===== config.mk =====
export PLATFORM = asap7
export DESIGN_NAME = serial_lane_sched
export DESIGN_NICKNAME = d
export VERILOG_FILES = /design/src/rtl/serial_pkg.sv /design/src/rtl/rr_arbiter.sv /design/src/rtl/serial_lane_sched.sv
export SDC_FILE = /design/constraint.sdc
export NUM_CORES = 1
export LEC_CHECK = 0
export ABC_AREA = 1
export BUFFER_PORTS_ARGS = -buffer_cell BUFx3_ASAP7_75t_R
export CAP_MARGIN = 20
export CORE_MARGIN = 1
export CORE_UTILIZATION = 54
export CORNER = WC
export CTS_CLUSTER_DIAMETER = 30
export DETAILED_ROUTE_END_ITERATION = 16
export PLACE_DENSITY_LB_ADDON = 0.2
export SETUP_SLACK_MARGIN = 5.0
export SYNTH_ARGS = -nofsm -noshare
export SYNTH_HDL_FRONTEND = slang
export SYNTH_SLANG_ARGS = --single-unit

===== constraint.sdc =====
# times in ps, capacitances in fF
create_clock -name clk8f -period 757 [get_ports clk8f]
set_input_delay 75.7 -clock clk8f [delete_from_list [all_inputs] [get_ports clk8f]]
set_output_delay 75.7 -clock clk8f [all_outputs]
set_load 5 [all_outputs]

===== src/rtl/serial_pkg.sv =====
// Shared constants and state encoding for the serial lane scheduler.
package serial_pkg;

  localparam int unsigned NumLanes     = 4;
  localparam int unsigned LaneW        = 2;
  localparam int unsigned SyncSlotsDef = 4;
  localparam logic [7:0]  IdleSymDef   = 8'hBC;

  typedef enum logic [0:0] {
    StSync   = 1'b0,
    StActive = 1'b1
  } state_e;

endpackage


===== src/rtl/rr_arbiter.sv =====
// Combinational 4-way round-robin arbiter; search starts at last+1 and wraps.
module rr_arbiter
  import serial_pkg::*;
(
  input  logic [NumLanes-1:0] req,
  input  logic [LaneW-1:0]    last,
  output logic [NumLanes-1:0] gnt,
  output logic [LaneW-1:0]    idx
);

  logic [LaneW-1:0] cand;

  // First requester found after the previous winner takes the grant.
  always_comb begin
    gnt  = '0;
    idx  = last;
    cand = '0;
    for (int unsigned k = 1; k <= NumLanes; k++) begin
      cand = last + LaneW'(k);
      if (req[cand] && (gnt == '0)) begin
        gnt[cand] = 1'b1;
        idx       = cand;
      end
    end
  end

endmodule


===== src/rtl/serial_lane_sched.sv =====
// Slot scheduler: emits idle sync slots after reset, then grants one lane
// byte per 8-cycle slot to the serializer by round-robin.
module serial_lane_sched
  import serial_pkg::*;
#(
  parameter int unsigned SYNC_SLOTS = SyncSlotsDef,
  parameter logic [7:0]  IDLE_SYM   = IdleSymDef
) (
  input  logic                  clk8f,
  input  logic                  reset_L,
  input  logic                  en,
  input  logic [NumLanes-1:0]   req_valid,
  input  logic [8*NumLanes-1:0] req_data,
  output logic [NumLanes-1:0]   req_ready,
  output logic [8:0]            paralelo,
  output logic [2:0]            bit_idx,
  output logic                  slot_start,
  output logic                  active,
  output logic [LaneW-1:0]      cur_lane
);

  localparam int unsigned CntW = (SYNC_SLOTS > 1) ? $clog2(SYNC_SLOTS) : 1;

  state_e            state_q, state_d;
  logic [2:0]        bit_idx_q, bit_idx_d;
  logic [CntW-1:0]   sync_cnt_q, sync_cnt_d;
  logic [8:0]        par_q, par_d;
  logic [LaneW-1:0]  last_q, last_d;
  logic [LaneW-1:0]  cur_q, cur_d;

  logic                slot_end;
  logic                sync_done;
  logic                grant_ok;
  logic [NumLanes-1:0] gnt;
  logic [LaneW-1:0]    gnt_idx;

  assign slot_end  = (bit_idx_q == 3'd7);
  assign sync_done = (sync_cnt_q == CntW'(SYNC_SLOTS - 1));

  rr_arbiter u_rr_arbiter (
    .req  (req_valid),
    .last (last_q),
    .gnt  (gnt),
    .idx  (gnt_idx)
  );

  // FSM state register.
  always_ff @(posedge clk8f or negedge reset_L) begin
    if (!reset_L) state_q <= StSync;
    else          state_q <= state_d;
  end

  // FSM next state: leave SYNC at the end of the last sync slot.
  always_comb begin
    state_d = state_q;
    unique case (state_q)
      StSync:   if (slot_end && sync_done) state_d = StActive;
      StActive: state_d = StActive;
      default:  state_d = StSync;
    endcase
  end

  // FSM outputs: grants only at slot end in ACTIVE with enable.
  always_comb begin
    active    = (state_q == StActive);
    grant_ok  = active && slot_end && en && (req_valid != '0);
    req_ready = grant_ok ? gnt : '0;
  end

  // Datapath next state: slot counter, sync count and slot word.
  always_comb begin
    bit_idx_d  = bit_idx_q + 3'd1;
    sync_cnt_d = sync_cnt_q;
    par_d      = par_q;
    last_d     = last_q;
    cur_d      = cur_q;
    if ((state_q == StSync) && slot_end && !sync_done) begin
      sync_cnt_d = sync_cnt_q + CntW'(1);
    end
    if (slot_end) begin
      if (grant_ok) begin
        par_d  = {1'b1, req_data[{gnt_idx, 3'b000} +: 8]};
        last_d = gnt_idx;
        cur_d  = gnt_idx;
      end else begin
        par_d = {1'b0, IDLE_SYM};
      end
    end
  end

  // Datapath registers; last grant resets to the top lane so lane 0 wins first.
  always_ff @(posedge clk8f or negedge reset_L) begin
    if (!reset_L) begin
      bit_idx_q  <= '0;
      sync_cnt_q <= '0;
      par_q      <= {1'b0, IDLE_SYM};
      last_q     <= LaneW'(NumLanes - 1);
      cur_q      <= '0;
    end else begin
      bit_idx_q  <= bit_idx_d;
      sync_cnt_q <= sync_cnt_d;
      par_q      <= par_d;
      last_q     <= last_d;
      cur_q      <= cur_d;
    end
  end

  assign paralelo   = par_q;
  assign bit_idx    = bit_idx_q;
  assign slot_start = (bit_idx_q == 3'd0);
  assign cur_lane   = cur_q;

endmodule


==> summary.txt, run 1 <==
Most frequent cells in the layout = BUFx3, INVx1, NOR2x1
Final Skew = 6.42 ps
Core ar. = 46.7 um2
Initial DRC Count = 4
R2r worst-path depth = 11
# rows = 25
Syn_area_per_cell = 0.120 um2
RSZ-0062 raised after global routing = no
Initial DRT Pass Iterations = 2
Drc violations = 0
Mapped Cells = 220
Sequential area share after synthesis = 27.3%
Tcrit/Tclk final = 94.9%
Fin. Hold Viols = 0
Max IR drop VDD = 1.15 mV
Fin crit period = 719 ps
Routed Antenna Nets = 0
M3 wire length = 242 um
Worst hold path class = in2async
Reg clk slew, reported paths = 52 ps
Via density = 5.86
PwrDens = 3420 mW/mm2
Status = complete, no violations
Worst-margin pin slew = 201 ps
Clock Path Buffers = 2
Flops & latches, synth = 19
Area Overhead vs Synth = 27.7%
Pleak = 351 nW
Num CTS Buffers = 3
Setup crit end kind = output port
RD Place Congestion = 0.536
Wl on M2 = 175 um
Clock Tree Root = BUFx2
Post-detail-place hpwl = 436 um
Finished Core Util = 72.1%
Critical path data arrival time = 643 ps
CP Launch Type = flip-flop
Die H = 8.98 um
Clock H-tree levels = 1
RR Startpoint = last_q[0]
Crit path kind = reg2out
Total track usage = 8.37%
Yosys warnings = 1
Critical path data required time = 681 ps
CP Max Fanout = 18
Die area = 80.7 um2
Post-synthesis cell type count = 27
Layout Nets = 340
Leading cell type in the layout, fill and taps excluded = BUFx3
Relative slew slack = 37.0%
Worst r2r dst = paralelo[0]
Setup WS post-layout = 38.4 ps
Worst slack, placed = 83.5 ps
Initial Util = 56.5%
Fraction of layout cells with a size suffix above 1 = 29.3%
Post-Syn Area = 26.3 um2
Die width = 8.98 um
WL M4 = 60 um
WL/cell = 1.44 um
First-pass GRT wire length = 858 um
Placed cells = 343
Flop2flop setup slack = 129 ps
N_diodes = 0
PortBufs = 58
WHS = 24.6 ps
Max Clk Rate = 1.39 GHz
Number of global-route vias before repair = 1984
Ports = 59
Via count = 2052
Max-capacitance violation count = 0
Final WL = 504 um
Clk sinks = 19
Max-slew violations = 0
Fin cells = 350
Largest net degree at the start of global routing = 20
Total gr overflow = 0
CTS tree = done
Clock Latency Late Sink = 69 ps
Total negative slack = 0 ps
Final setup fails = 0
[routing by layer]
metal / vias to the layer above / GRT usage [%] / share of wire (%)
M5: 0 / 3.02 / 5.2
M4: 33 / 3.93 / 12
M2: 1051 / 17.5 / 35
M3: 119 / 16.4 / 48
M1: 849 / - / -
M7: - / 0 / 0
M6: 0 / 0 / 0
[flip-flops by register name, indices dropped and copies added, names as in the netlist]
| signal | count |
|---|---|
| active | 1 |
| bit_idx | 3 |
| cur_lane | 2 |
| last_q | 2 |
| paralelo | 9 |
| sync_cnt_q | 2 |
[cells by family (layout without fill, tap and decap cells)]
group,after synthesis,in the layout,synth area share (%)
DFF,19,19,27.3
AOI/OAI and AO/OA,64,64,26.4
buffers and inverters,40,102,9.46
and+or+nand+nor,92,92,34.1
other,1,19,0.166
xor gates and xnor gates,4,4,2.49
[worst max path at each step]
stage	start	end	slack (ps)
global route	last_q[0]	req_ready[1]	10
finish	last_q[0]	req_ready[1]	38
floorplan	last_q[0]	req_ready[0]	158
CTS	last_q[0]	req_ready[1]	19
detailed placement	last_q[0]	req_ready[1]	83
global placement	last_q[0]	req_ready[1]	94
[cells in the mapped netlist]
cell	instances	area share (%)
XNOR2x1	1	0.66
OR3x1	6	2.0
INVx1	32	5.3
AO21x1	19	6.3
INVx2	2	0.44
NOR2x2	2	1.1
XOR2x2	3	1.8
AND3x1	8	2.7
AOI22x1	1	0.55
NAND3x1	7	4.3
INVx4	1	0.33
NOR3x1	1	0.61
AND4x1	1	0.39
TIEHIx1	1	0.17
NOR2x1	31	10
AND2x2	6	2.0
DFFASRHQNx1	19	27
AND3x4	1	0.77
NAND2x2	2	1.1
BUFx6f	2	1.1
BUFx12f	2	2.0
OA21x2	3	1.2
BUFx2	1	0.28
AOI21x1	25	11
OAI22x1	2	1.1
NAND2x1	27	9.0
OAI21x1	14	6.2
[worst max-delay path: stages, from the launching register on]
cell,delay (ps)
DFFASRHQNx1,95
BUFx3,61
XOR2x2,72
OAI21x1,24
NAND2x2,43
INVx2,33
NAND2x2,40
INVx1,23
NAND2x1,20
NAND2x1,21
NOR2x1,48
NAND3x1,25
AOI21x1,20
BUFx3,45
[per-stage QoR]
| stage | cell area (um2) | power, mW |
|---|---|---|
| 2_1_floorplan | 27.1 | 0.0894 |
| 6_report | 33.6 | 0.115 |
| 3_3_place_gp | 32.9 | 0.0994 |
| 5_1_grt | 33.6 | 0.120 |
| 3_5_place_dp | 32.9 | 0.100 |
| 4_1_cts | 33.5 | 0.115 |
[what timing repair did]
item | 4_1_cts | 5_1_grt
gates cloned | 0 | 0
setup buffers | 2 | 0
hold buffers | 0 | 1
endpoints found under the setup margin | 4 | 4
hold endpoints to repair | 0 | 9
resized for setup | 1 | 1
[report_power, final]
| part | internal, mW | switching, mW |
|---|---|---|
| Sequential | 0.0231 | 0.00131 |
| Combinational | 0.0272 | 0.0482 |
| Clock | 0.00752 | 0.00727 |
| Total | 0.0578 | 0.0568 |
[final cells by class]
class | instances | area [um2]
multi-input cells | 160 | 16.7
fillers | 281 | 13.0
flip-flops and latches | 19 | 7.20
repair buffers | 63 | 5.45
inverters | 35 | 1.60
well taps | 50 | 1.46
tie cells | 19 | 0.831
clock buffers | 4 | 0.423
No activity file was read; power rests on OpenSTA's default activity.
==> run 2, diff against run 1 <==
- CORE_UTILIZATION: 54 -> 55
- SYNTH_HIERARCHICAL: default -> 1
- SYNTH_MINIMUM_KEEP_SIZE: default -> 0
==> run 2 against run 1 <==
Sequential power hardly changed. Synthesized cell count grew 7.7%. First-iteration DRC count rose by 130%. Combinational power is 44% higher. Via count grew 7.1%. Area after synthesis grew 11%. Largest power group unchanged. Highest routed layer unchanged.
==> summary.txt, run 2 <==
Largest net degree at the start of global routing = 20 (unchanged)
Top cells by count, synth = INVx1, NOR2x1, OAI21x1
Post-detail-place hpwl = 446 um (+2.1%)
Final setup fails = 0 (unchanged)
Yosys warnings = 33 (+32)
Flops & latches, synth = 19 (unchanged)
Sw frac = 51.1% (+1.7 points)
# rows = 26 (+4.0%)
Mapped Cells = 237 (+7.7%)
Net switching power = 0.0756 mW (+33%)
Critical path data arrival time = 650 ps (+7 ps)
Num CTS Buffers = 3 (unchanged)
Die H = 9.28 um (+3.3%)
Status = complete, no violations
Ports = 59 (unchanged)
WL M4 = 60 um (unchanged)
PwrDens = 4040 mW/mm2 (+18%)
Most frequent cells in the layout = BUFx3, INVx1, NOR2x1, OAI21x1
Initial DRT Pass Iterations = 2 (unchanged)
Max-capacitance violation count = 0 (unchanged)
Post-synthesis cell type count = 30 (+11%)
Fraction of layout cells with a size suffix above 1 = 38.1% (+8.8 points)
Total track usage = 8.03% (-0.34 points)
Post-synth ARST share = 100% (unchanged)
Initial Util = 57.4% (+0.91 points)
Setup crit end kind = output port
Worst hold path class = in2async
Total negative slack = 0 ps (unchanged)
WL/cell = 1.41 um (-2.4%)
Max IR drop VDD = 1.30 mV (+13%)
Wl on M2 = 191 um (+9.1%)
Clock share of power = 10.1% (-2.8 points)
Tcrit/Tclk final = 95.9% (+0.93 points)
CP Launch Type = flip-flop
Via count = 2197 (+7.1%)
Placed cells = 360 (+5.0%)
Clock Tree Root = BUFx2
Reg clk slew, reported paths = 54 ps (+2 ps)
Fin cells = 372 (+6.3%)
Sequential share of power = 16.5% (-4.8 points)
Finished Core Util = 72.1% (about the same)
RD Place Congestion = 0.536 (-0.11%)
Die width = 9.28 um (+3.3%)
Max Clk Rate = 1.38 GHz (-0.97%)
Yosys top cell area share = 24.7% (-2.6 points)
Final WL = 523 um (+3.8%)
Comb power frac = 73.4% (+7.5 points)
Number of global-route vias before repair = 2107 (+6.2%)
Clock Path Buffers = 2 (unchanged)
CTS tree = done
Post-Syn Area = 29.1 um2 (+11%)
Drc violations = 0 (unchanged)
Synth top area cells = DFFASRHQNx1, OAI21x1, NOR2x1, AOI21x1, NAND2x1
Clock H-tree levels = 1 (unchanged)
Total gr overflow = 0 (unchanged)
Final Skew = 7.64 ps (+1.22 ps)
Top-count cell post-synth = INVx1
M3 wire length = 251 um (+3.7%)
First-pass GRT wire length = 912 um (+6.3%)
Cell Int Power = 0.0719 mW (+24%)
Dominant synthesized flop cell = DFFASRHQNx1
Max-slew violations = 0 (unchanged)
Core ar. = 50.8 um2 (+8.9%)
Relative slew slack = 59.2% (+22 points)
Leading cell type in the layout, fill and taps excluded = BUFx3
N_diodes = 0 (unchanged)
Routed Antenna Nets = 0 (unchanged)
PortBufs = 58 (unchanged)
Fin crit period = 726 ps (+7.03 ps)
Pleak = 402 nW (+14%)
Worst slack, placed = 25.6 ps (-57.9 ps)
Worst-margin pin slew = 131 ps (-70.8 ps)
Critical path data required time = 681 ps (about the same)
RSZ-0062 raised after global routing = no
Crit path kind = reg2out
CP Max Fanout = 9 (-9)
Via density = 5.91 (+0.73%)
Sequential area share after synthesis = 24.7% (-2.6 points)
Setup WS post-layout = 31.3 ps (-7.03 ps)
Syn_area_per_cell = 0.123 um2 (+2.7%)
Area leader, netlist = DFFASRHQNx1
Initial DRC Count = 9 (+5)
Fin. Hold Viols = 0 (unchanged)
Layout Nets = 360 (+5.9%)
Area Overhead vs Synth = 25.6%
Clock Latency Late Sink = 70 ps (about the same)
Clk sinks = 19 (unchanged)
Die area = 86.1 um2 (+6.7%)
Max FFs per register = 9 (unchanged)
run 2: final timing paths:
| path | slack, ps | start | end | depth (start not counted) |
|---|---|---|---|---|
| max | 31 | last_q[1] | req_ready[3] | 15 |
| max in group asynchronous | 664 | reset_L | paralelo[4] | 2 |
| min in group clk8f | 51 | req_data[26] | paralelo[2] | 5 |
| min reg2reg | 83 | paralelo[8] | paralelo[8] | 1 |
| max reg2reg | 60 | last_q[1] | paralelo[3] | 17 |
| min | 24 | reset_L | sync_cnt_q[0] | 2 |
run 2: metal layers:
layer | global-route usage (%) | vias up | part of all wire, %
M2 | 17.6 | 1172 | 37
M1 | - | 882 | -
M7 | 0 | - | 0
M4 | 3.92 | 27 | 11
M5 | 2.32 | 0 | 4.0
M6 | 0 | 0 | 0
M3 | 15.4 | 116 | 48
run 2: kinds of logic after synthesis:
| group | count (synthesis) | synth area share [%] |
|---|---|---|
| simple gates | 87 | 32.3 |
| other cells | 1 | 0.150 |
| xor+xnor | 5 | 2.75 |
| flops | 19 | 24.7 |
| compound gates | 72 | 28.2 |
| buf+inv | 53 | 11.9 |
run 2: cell type report:
class / instances / area [um2]
fillers: 306 / 14.2
tie cells: 19 / 0.831
repair buffers: 70 / 6.08
clock buffers: 4 / 0.423
multi-input cells: 164 / 18.4
flip-flops and latches: 19 / 7.20
well taps: 52 / 1.52
inverters: 44 / 2.13
run 2: metrics by stage:
stage | hold slack [ps] | total power, mW | area (um2)
final | 24.1 | 0.148 | 36.6
after global placement | 83.8 | 0.131 | 35.5
after floorplan | 32.9 | 0.121 | 29.9
after CTS | 22.4 | 0.147 | 36.1
after detailed placement | 84.5 | 0.132 | 35.5
after global routing | 22.4 | 0.155 | 36.6
run 2: power groups by stage:
| stage | Combinational, mW | Clock (mW) | Sequential, mW |
|---|---|---|---|
| 2_1_floorplan | 0.0959 | 0 | 0.0248 |
| 3_3_place_gp | 0.106 | 0 | 0.0249 |
| 3_5_place_dp | 0.107 | 0 | 0.0250 |
| 4_1_cts | 0.107 | 0.0152 | 0.0244 |
| 5_1_grt | 0.115 | 0.0156 | 0.0246 |
| 6_report | 0.109 | 0.0149 | 0.0244 |
run 2: worst max-delay path, stage by stage (launching register included):
cell and delay [ps]:
DFFASRHQNx1 110, INVx3 45, NAND2x2 30, NOR2x1 30, NOR2x1 26, NAND2x1 24
NOR2x1 32, AO21x2 56, INVx2 23, NAND3x2 25, OAI21x1 35, NOR2x2 25
NAND2x2 30, OAI21x1 21, AND2x4 31, BUFx3 35
run 2: timing repair:
action | in CTS | in global routing
pin swaps | 0 | 1
endpoints found under the hold margin | 1 | 0
gates resized for setup | 2 | 3
hold buffers | 1 | 0
endpoints found under the setup margin | 4 | 4
setup buffers | 0 | 7
gates cloned | 0 | 0
==> run 3, diff against run 2 <==
- PLACE_DENSITY_LB_ADDON: 0.2 -> 0.15
==> run 3 against run 2 <==
Non-clock buffer count up 2. Clock skew decreased by 0.40 ps. Global-route usage is 0.14 points higher. Critical endpoint is now req_ready[0].
==> summary.txt, run 3 (synthesis gave the netlist of run 2 again) <==
Area Overhead vs Synth = 26.7%
Tcrit/Tclk final = 95.9% (about the same)
Core ar. = 50.8 um2 (unchanged)
Worst-margin pin slew = 128 ps (-2.45 ps)
Ports = 59 (unchanged)
RD Place Congestion = 0.543 (+1.3%)
Pleak = 408 nW (+1.5%)
Via density = 5.82 (-1.5%)
Fin cells = 374 (+0.54%)
Most frequent cells in the layout = BUFx3, INVx1, OAI21x1
Clk sinks = 19 (unchanged)
Initial DRC Count = 33 (+24)
Clock H-tree levels = 1 (unchanged)
Final setup fails = 0 (unchanged)
Total track usage = 8.17% (+0.14 points)
Die area = 86.1 um2 (unchanged)
Initial Util = 57.4% (unchanged)
Setup crit end kind = output port
Initial DRT Pass Iterations = 3 (+1)
RSZ-0062 raised after global routing = no
CP Max Fanout = 7 (-2)
PortBufs = 58 (unchanged)
Clock Path Buffers = 2 (unchanged)
Fin crit period = 726 ps (+0.408 ps)
Clock Latency Late Sink = 69 ps (about the same)
Fraction of layout cells with a size suffix above 1 = 39.4% (+1.3 points)
Worst hold path class = in2async
Fin. Hold Viols = 0 (unchanged)
Final WL = 553 um (+5.7%)
Leading cell type in the layout, fill and taps excluded = BUFx3
Critical path data required time = 681 ps (about the same)
Drc violations = 0 (unchanged)
Layout Nets = 362 (+0.56%)
Clock Tree Root = BUFx2
Largest net degree at the start of global routing = 20 (unchanged)
Final Skew = 7.24 ps (-0.399 ps)
Total gr overflow = 0 (unchanged)
Flop2flop setup slack = 47 ps (-13 ps)
# rows = 26 (unchanged)
Num CTS Buffers = 3 (unchanged)
Die H = 9.28 um (unchanged)
Max-capacitance violation count = 0 (unchanged)
Number of global-route vias before repair = 2152 (+2.1%)
CTS tree = done
Max IR drop VDD = 1.54 mV (+18%)
Max-slew violations = 0 (unchanged)
PwrDens = 4050 mW/mm2 (+0.30%)
Via count = 2176 (-0.96%)
Die width = 9.28 um (unchanged)
First-pass GRT wire length = 922 um (+1.1%)
Routed Antenna Nets = 0 (unchanged)
Total negative slack = 0 ps (unchanged)
Max Clk Rate = 1.38 GHz (about the same)
Crit path kind = reg2out
Reg clk slew, reported paths = 53 ps (about the same)
CP Launch Type = flip-flop
WL/cell = 1.48 um (+5.2%)
Post-detail-place hpwl = 463 um (+4.0%)
Critical path data arrival time = 650 ps (about the same)
Relative slew slack = 59.9% (+0.77 points)
Status = complete, no violations
Placed cells = 360 (unchanged)
N_diodes = 0 (unchanged)
Max FFs per register = 9 (unchanged)
## run 3: cell count changes in the layout (fill, tap and decap cells not counted), sizes merged
cell	change
BUF	+2
## run 3: final cells by class
class / instances / area, um2
clock buffers: 4 / 0.423
repair buffers: 72 / 6.25
multi-input cells: 164 / 18.5
fillers: 268 / 13.9
flip-flops and latches: 19 / 7.20
inverters: 44 / 2.14
well taps: 52 / 1.52
tie cells: 19 / 0.831
## run 3: worst max-delay path, stage by stage, from the launching register on
cell,delay [ps]
DFFASRHQNx1,103
INVx2,26
BUFx6f,36
BUFx6f,29
NOR2x2,23
NOR2x2,26
NOR2x2,21
NOR2x2,30
NAND2x2,22
OAI21x1,34
NOR2x2,32
NAND3x2,35
OAI21x1,29
NOR2x2,24
NAND2x2,21
OAI21x1,22
AND2x4,30
BUFx3,33
## run 3: per-stage QoR
stage	util, %	cell area [um2]	hold slack [ps]	setup WS, ps	power (mW)
2_1_floorplan	-	29.9	32.9	108	0.121
3_3_place_gp	69.8	35.5	83.7	44.9	0.131
3_5_place_dp	69.8	35.5	85.1	36.4	0.132
4_1_cts	70.8	36.0	0.506	5.27	0.146
5_1_grt	72.7	36.9	22.4	2.72	0.156
6_report	72.7	36.9	25.9	30.9	0.150
## run 3: repair_timing
item,4_1_cts,5_1_grt
gates cloned,0,1
endpoints found under the setup margin,4,4
hold buffers,0,1
hold endpoints to repair,0,4
resized for setup,4,4
pin swaps,0,5
setup buffers,0,8
## run 3: where the power goes
part	total [mW]	switching, mW	internal (mW)
combinational	0.110	0.0683	0.0416
clock	0.0148	0.00730	0.00752
sequential	0.0245	0.00123	0.0232
total	0.150	0.0769	0.0723
## run 3: layer usage
metal  wire, um  vias up  part of all wire, %  GRT usage, %
M1            -      887                    -             -
M2          191     1144                   35          16.2
M3          283      117                   51          17.0
M4           57       28                   10          3.78
M5           20        0                  3.6          2.76
M6            0        0                    0             0
M7            0        -                    0             0
## run 3: worst paths after layout
path	depth (start not counted)	endpoint	from
min in group clk8f	5	paralelo[5]	req_data[29]
max reg2reg	19	paralelo[2]	last_q[0]
min	2	sync_cnt_q[0]	reset_L
min reg2reg	1	paralelo[8]	paralelo[8]
max	17	req_ready[0]	last_q[0]
max in group asynchronous	2	last_q[0]	reset_L
